<file path="src/rtl/egd_pkg.sv">
// Shared types and default parameters for the order-0 Exp-Golomb decoder.
// Latency: n/a (declarations only).
// Backpressure: n/a (declarations only).
package egd_pkg;

  // Default decoded-value width and largest supported leading-zero count.
  localparam int DATA_W_DEF     = 4;
  localparam int MAX_PREFIX_DEF = 4;

  // Decoder sequencing states.
  typedef enum logic [1:0] {
    SKIP   = 2'd0,
    PREFIX = 2'd1,
    SUFFIX = 2'd2,
    OUT    = 2'd3
  } state_t;

endpackage

</file>
<file path="src/rtl/egd_decoder.sv">
// Serial ue(v) Exp-Golomb decoder: one code bit per cycle in, one DATA_W-bit value out.
// Latency: valid rises the cycle after the edge that consumed the last bit of a codeword.
// Backpressure: busy is high only in the OUT cycle; the source holds its bit across it.
module egd_decoder
  import egd_pkg::*;
#(
  parameter int DATA_W     = DATA_W_DEF,
  parameter int MAX_PREFIX = MAX_PREFIX_DEF
) (
  input  logic              clk,
  input  logic              rst,
  input  logic              si_data,
  output logic [DATA_W-1:0] po_data,
  output logic              valid,
  output logic              busy
);

  // Counters are 3 bits wide, enough for a prefix of up to 7 zeros.
  localparam logic [2:0]    ZCNT_MAX = 3'(MAX_PREFIX);
  localparam logic [DATA_W:0] ONE    = {{DATA_W{1'b0}}, 1'b1};

  state_t              state;
  state_t              state_nxt;
  logic [2:0]          zcnt;
  logic [2:0]          zcnt_nxt;
  logic [2:0]          remaining;
  logic [2:0]          remaining_nxt;
  logic [DATA_W-1:0]   info;
  logic [DATA_W-1:0]   info_nxt;
  logic [DATA_W-1:0]   po_reg;
  logic [DATA_W-1:0]   po_nxt;
  logic [DATA_W:0]     value_sum;

  // Next-state, counter and result computation; the value is formed one edge
  // early so po_data is a plain register during the OUT cycle.
  always_comb begin
    state_nxt     = state;
    zcnt_nxt      = zcnt;
    remaining_nxt = remaining;
    info_nxt      = info;
    po_nxt        = po_reg;
    value_sum     = '0;
    case (state)
      SKIP: begin
        // The bit present in the first post-reset cycle is never trusted.
        state_nxt = PREFIX;
      end
      PREFIX: begin
        if (!si_data) begin
          // Saturate so an over-long prefix cannot wrap the counter.
          if (zcnt != ZCNT_MAX) begin
            zcnt_nxt = zcnt + 3'd1;
          end
        end else if (zcnt == 3'd0) begin
          po_nxt    = '0;
          state_nxt = OUT;
        end else begin
          info_nxt      = '0;
          remaining_nxt = zcnt;
          state_nxt     = SUFFIX;
        end
      end
      SUFFIX: begin
        info_nxt      = {info[DATA_W-2:0], si_data};
        remaining_nxt = remaining - 3'd1;
        if (remaining == 3'd1) begin
          // Oversized codes simply lose their carry here; there is no error flag.
          value_sum = (ONE << zcnt) - ONE + {1'b0, info_nxt};
          po_nxt    = value_sum[DATA_W-1:0];
          state_nxt = OUT;
        end
      end
      OUT: begin
        // No bit is consumed here; the held bit starts the next codeword.
        zcnt_nxt  = 3'd0;
        state_nxt = PREFIX;
      end
      default: begin
        state_nxt = SKIP;
      end
    endcase
  end

  // State and datapath registers with synchronous reset.
  always_ff @(posedge clk) begin
    if (rst) begin
      state     <= SKIP;
      zcnt      <= 3'd0;
      remaining <= 3'd0;
      info      <= '0;
      po_reg    <= '0;
    end else begin
      state     <= state_nxt;
      zcnt      <= zcnt_nxt;
      remaining <= remaining_nxt;
      info      <= info_nxt;
      po_reg    <= po_nxt;
    end
  end

  // Moore outputs: strobe and stall come from state alone, never from si_data.
  always_comb begin
    valid   = (state == OUT);
    busy    = (state == OUT);
    po_data = po_reg;
  end

endmodule

</file>
<file path="config.mk">
export PLATFORM = ihp-sg13g2
export DESIGN_NAME = egd_decoder
export DESIGN_NICKNAME = d
export VERILOG_FILES = /design/src/rtl/egd_pkg.sv /design/src/rtl/egd_decoder.sv
export SDC_FILE = /design/constraint.sdc
export NUM_CORES = 1
export LEC_CHECK = 0
export BUFFER_PORTS_ARGS = -buffer_cell sg13g2_buf_2
export CELL_PAD_IN_SITES_DETAIL_PLACEMENT = 2
export CELL_PAD_IN_SITES_GLOBAL_PLACEMENT = 2
export CORE_MARGIN = 20
export CORE_UTILIZATION = 36
export DETAILED_ROUTE_END_ITERATION = 8
export PLACE_DENSITY = 0.87
export RECOVER_POWER = 25
export SLEW_MARGIN = 0
export SYNTH_ARGS = -nofsm -noshare
export SYNTH_HDL_FRONTEND = slang
export SYNTH_SLANG_ARGS = --single-unit
</file>
<file path="constraint.sdc">
create_clock -name clk -period 1 [get_ports clk]
set_input_delay 0.05 -clock clk [delete_from_list [all_inputs] [get_ports clk]]
set_output_delay 0.05 -clock clk [all_outputs]
set_load 0.02 [all_outputs]
</file>
# Word-level counts from Yosys, hierarchy flattened
# Cells that the tools add are included.
[totals]
reg_bits = 15
in_bits = 3
output_inout_bits = 6
word_cells = 47
[op_classes]
n_addsub = 4
n_eq_ne = 11
n_shift = 1
n_mux = 17
reduce_logical = 9
[op_table]
columns = ["cell", "n"]
rows = [
  ["$mux 3", 6],
  ["$pmux 3 s2", 3],
  ["$mux 4", 3],
  ["$ne 2x2->1 const B", 6],
  ["$pmux 4 s2", 1],
  ["$pmux 2 s3", 1],
  ["$reduce_and 3->1", 2],
  ["$add 4x4->4", 1],
  ["$eq 2x2->1 const B", 2],
  ["$mux 2", 2],
  ["$reduce_and 4->1", 1],
  ["$reduce_bool 2->1", 2],
  ["$shl 1x3->4 const A", 1],
  ["$sub 4x1->4 const B", 1],
  ["$add 3x1->3 const B", 1],
  ["$eq 3x1->1 const B", 1],
  ["$logic_not 3->1", 1],
  ["$ne 3x3->1 const B", 1],
  ["$sub 3x1->3 const B", 1],
  ["$eq 2x1->1 const B", 1],
  ["$logic_not 2->1", 1],
  ["$reduce_and 2->1", 1],
  ["$reduce_or 2->1", 1],
  ["$mux 1", 1],
]

# Longest topological paths before layout
[depth]
ltp_word = 5
mapped_depth = 6
mapped_depth_nobuf = 5

# Worst setup path before layout
# Ideal clock, no wire load.
[synth_path]
path_kind = "register to register"
start = "reg zcnt[1]"
end = "reg po_reg[3], in the netlist po_data[3]"
setup_time_ns = 0.128
arrival_ns = 0.828
t_required_ns = 0.872
path_slack_ns = 0.045
stages_incl_launch_ff = 7
n_path_buf = 1
period_less_slack_ns = 0.955
cell_sequence = "dfrbpq_1 > buf_8 > nor2b_1 > mux2_1 > xor2_1 > xnor2_1 > o21ai_1"
[synth_via]
elab_chain_cells = 5
word_cells_on_any_way = 8
cone_classes = "2 x add/sub; 1 x eq/ne; 1 x shift; 2 x mux; 2 x reduce/logical"
[synth_rtl]
columns = ["item", "line", "source"]
rows = [
  ["start, declared", "egd_decoder.sv:24", "logic [2:0] zcnt;"],
  ["start signal, assigned", "egd_decoder.sv:94", "zcnt <= zcnt_nxt;"],
  ["$shl 1x3->4", "egd_decoder.sv:68", "value_sum = (ONE << zcnt) - ONE + {1'b0, info_nxt};"],
  ["$sub 4x1->4", "egd_decoder.sv:68", ""],
  ["$add 4x4->4", "egd_decoder.sv:68", ""],
  ["$mux 4", "egd_decoder.sv:66", "if (remaining == 3'd1) begin"],
  ["$pmux 4 s2", "egd_decoder.sv:43", "case (state)"],
  ["end signal, assigned", "egd_decoder.sv:97", "po_reg <= po_nxt;"],
  ["end, declared", "egd_decoder.sv:30", "logic [DATA_W-1:0] po_reg;"],
]
# Parallel ways exist; a longest one is shown, timed or not. The select of a mux whose other input is x is not followed.
# A chain may end at the register's enable or synchronous reset.

# Final worst setup path
[layout_path]
start = "reg info[0]"
end = "reg po_reg[3], in the netlist po_data[3]"
[layout_via]
elab_chain_cells = 3
[layout_rtl]
columns = ["item", "line", "source"]
rows = [
  ["start, declared", "egd_decoder.sv:28", "logic [DATA_W-1:0] info;"],
  ["start signal, assigned", "egd_decoder.sv:96", "info <= info_nxt;"],
  ["$add 4x4->4", "egd_decoder.sv:68", ""],
  ["$mux 4", "egd_decoder.sv:66", ""],
  ["$pmux 4 s2", "egd_decoder.sv:43", ""],
]
# Every way passes these cells. The select of a mux whose other input is x is not followed.

==> summary.md <==
| Metric | Value |
|---|---|
| Unrepaired setup endpoints after global routing | yes |
| Tap Count | 0 |
| Critical path type | reg -> reg |
| Top cell type's share of synthesized area | 41.8% |
| Setup ws final | -0.0275 ns |
| Top Ports | 9 |
| Worst hold endpoint | po_data[2]$_SDFFE_PP0P_ |
| Synth Instances | about 110 |
| Final hold violations | 0 |
| Largest net degree at the start of global routing | 9 |
| Routed len/inst | 27.6 um |
| Final Cycle Share | 103% |
| First-pass GRT wire length | ~5800 um |
| Via count | approximately 880 |
| Total Neg Setup Slack | -0.0275 ns |
| Routed Antenna Nets | 0 |
| Fmax | between 900 and 1000 MHz |
| Fin Hold WS | approximately 0.15 ns |
| CP max FO | 6 |
| Worst EP arrival | approximately 1.1 ns |
| IO buf count | 8 |
| Failing checks | negative setup slack |
| Hold Path Depth | 3 |
| Clk Latency, worst-skew pair | ~0.18 ns |
| Via/cell ratio | between 5 and 6 |
| Sequential share of the synthesized area | 41.8% |
| CTS Root Cell | buf_4 |
| Die height | 110 um |
| Core Box Area | approximately 4500 um^2 |
| Residual DRC | 0 |
| Post-synth cell types | 34 |
| Synthesized area | ~1800 um^2 |
| Max-fanout violation count | 0 |
| Layout cell share with drive strength beyond 1 | 21.2% |
| Worst hold start | rst |
| Avg Inst Size Synth | approximately 16 um^2 |
| Placed Instances | about 140 |
| CTS H-tree depth | 2 |
| Design Area, Final | 2100 um^2 |
| Detailed Routing Iterations Pass 1 | 4 |
| GRT Total Usage | roughly 4.4% |
| Vias in the first global route | 910 |
| Placed wire-length estimate | around 2700 um |
| Worst reg2reg path depth | 5 |
| Min Tclk post-route | between 1 and 1.5 ns |
| Worst vdd ir | 0.00368 V |
| Total congestion overflow | 0 |
| Clk buf depth | 2 |
| Top Usage Layer GRT | Metal2 |
| Pleak | 151 nW |
| Area grow syn2layout | 19.3% |
| Yosys reg bits | 15 |
| GRT Metal4 Usage | 0% |
| Worst r2r src | info[0]$_SDFFE_PP0P_ |
| Setup violators final | 1 |
| Clock Skew | 0.00281 ns |
| Final Non-Filler Cells | 151 |
| Final Max Slew Viols | 0 |
| N_diodes | 0 |
| Hold crit path type | in -> reg |
| Starting Density | 39.4% |
| Max Cap Viol | 0 |
| Reg clk slew, reported paths | 0.04 ns |
| Nature of the critical path endpoint | flip-flop |
| DP Area | 1930 um^2 |
| Pre-CTS setup slack | -0.0704 ns |
| Clk sinks | 15 |
| Post-Route Utilization | around 47% |
| Number of cell rows | 17 |
| CTS tree | built |
| Metal2 Use GR | between 10 and 15% |
| Metal3 Use GR | 5.73% |
| DRT iter0 DRCs | 31 |
| Top cells by area, synth | dfrbpq_1 (42%), nor2_1 (5.8%), nand3b_1 (4.3%), mux2_1 (4.1%), buf_8 (4.0%) |
| Fill cell count | ~310 |
| Post-synth top area cell | dfrbpq_1 |
| Syn. warnings | 1 |
| Status | finished, violations left |
| Crit start category | flip-flop |
| Reg2reg end | po_data[3]$_SDFFE_PP0P_ |
| Critical Path RT | approximately 1.0 ns |
| RePlAce Congestion | ~0.45 |
| Fin nets | around 160 |
| CTS Buf Count | 5 |
| Pwr Density | approximately 640 nW/um^2 |
| Reg-to-reg slack, setup | -0.03 ns |
| Die footprint | between 10000 and 15000 um^2 |
| Die X | 110 um |
| Initial antenna violation count | 0 |
| Worst slew pin tran | a little over 0.2 ns |
| Post-Route WL | 4170 um |
| Rel. slew slack | about nine tenths |
| Total power | 1.33 mW |
worst max-delay path, cell delays in order (launching register included):
cell      delay (ns)
dfrbpq_1        0.28
nor2_1          0.12
o21ai_1         0.10
nand4_1         0.12
xnor2_1         0.14
o21ai_1         0.12
flip-flops by register name, indices dropped and copies added, names as in the netlist:
signal     flops
po_data        4
info           3
remaining      3
zcnt           3
state          2
layout by cell type, fill, tap and decap left out, types with 2 or more instances in the layout:
cell type / n
a21o_1: 2
a21oi_1: 5
a21oi_2: 3
a22oi_1: 6
buf_1: 22
buf_2: 9
buf_4: 5
dfrbpq_1: 10
dfrbpq_2: 5
inv_1: 5
mux2_1: 4
nand2_1: 6
nand2b_1: 3
nand3_1: 2
nand3b_1: 6
nor2_1: 14
nor2_2: 2
nor2b_2: 2
nor3_1: 2
o21ai_1: 4
tiehi: 15
xnor2_1: 4
xor2_1: 3
layout make-up:
type,instances,area [um^2],share of cell area (%)
tie,15,109,5.19
clock inverter,1,5.44,0.259
timing repair buffer,31,241,11.5
multi-input combinational,79,871,41.5
clock buffer,5,72.6,3.46
sequential,15,744,35.4
inverter,5,56.2,2.68
worst max-delay path by stage:
stage                              start                       to  slack [ns]
detailed placement  zcnt[0]$_SDFFE_PP0P_  po_data[2]$_SDFFE_PP0P_       -0.07
global placement    zcnt[0]$_SDFFE_PP0P_  po_data[2]$_SDFFE_PP0P_       -0.05
floorplan           zcnt[1]$_SDFFE_PP0P_  po_data[3]$_SDFFE_PP0P_        0.04
global route        info[0]$_SDFFE_PP0P_  po_data[3]$_SDFFE_PP0P_       -0.05
finish              info[0]$_SDFFE_PP0P_  po_data[3]$_SDFFE_PP0P_       -0.03
CTS                 zcnt[0]$_SDFFE_PP0P_  po_data[2]$_SDFFE_PP0P_       0.003
cells in the mapped netlist:
library cell  instances
buf_8                 3
xnor2_1               4
nor2_2                2
nor4_2                1
nand4_1               1
xor2_1                3
buf_4                 1
or2_1                 1
a21o_1                2
nand3_1               2
a221oi_1              1
or3_1                 1
nand3b_1              6
nor3_2                1
o21ai_1               4
tiehi                 1
inv_16                1
and2_1                1
a21oi_1               7
nand2b_2              1
mux2_2                1
buf_1                 2
nor2_1               14
nand2b_1              3
nor3_1                2
nor2b_1               2
nand2_1               7
buf_2                 1
a21oi_2               1
a22oi_1               6
dfrbpq_1             15
mux2_1                4
nor2b_2               1
inv_1                 4
power by group:
part / switching [mW] / total [mW] / internal, mW
clock: 0.149 / 0.335 / 0.186
sequential: 0.0189 / 0.856 / 0.837
combinational: 0.0816 / 0.144 / 0.0622
layer usage:
| metal | vias to the layer above | share of wire (%) | wire length [um] |
|---|---|---|---|
| Metal5 | - | 0 | 0 |
| Metal4 | 0 | 0.74 | 31 |
| Metal3 | 8 | 37 | 1520 |
| Metal2 | 420 | 63 | 2610 |
| Metal1 | 451 | - | - |
logic make-up after synthesis:
family	synth area share, %
flip-flops	41.8
other	0.412
AND/OR/NAND/NOR	25.0
AO/OA/AOI/OAI	12.5
multiplexers	5.26
buffers and inverters	9.38
XOR/XNOR	5.77
repair_timing:
item / CTS / global route
resized for setup: 7 / 6
hold buffers: 0 / 0
setup buffers: 5 / 4
pin swaps: 4 / 7
setup endpoints to repair: 9 / 10
No activity file was read; power rests on OpenSTA's default activity.
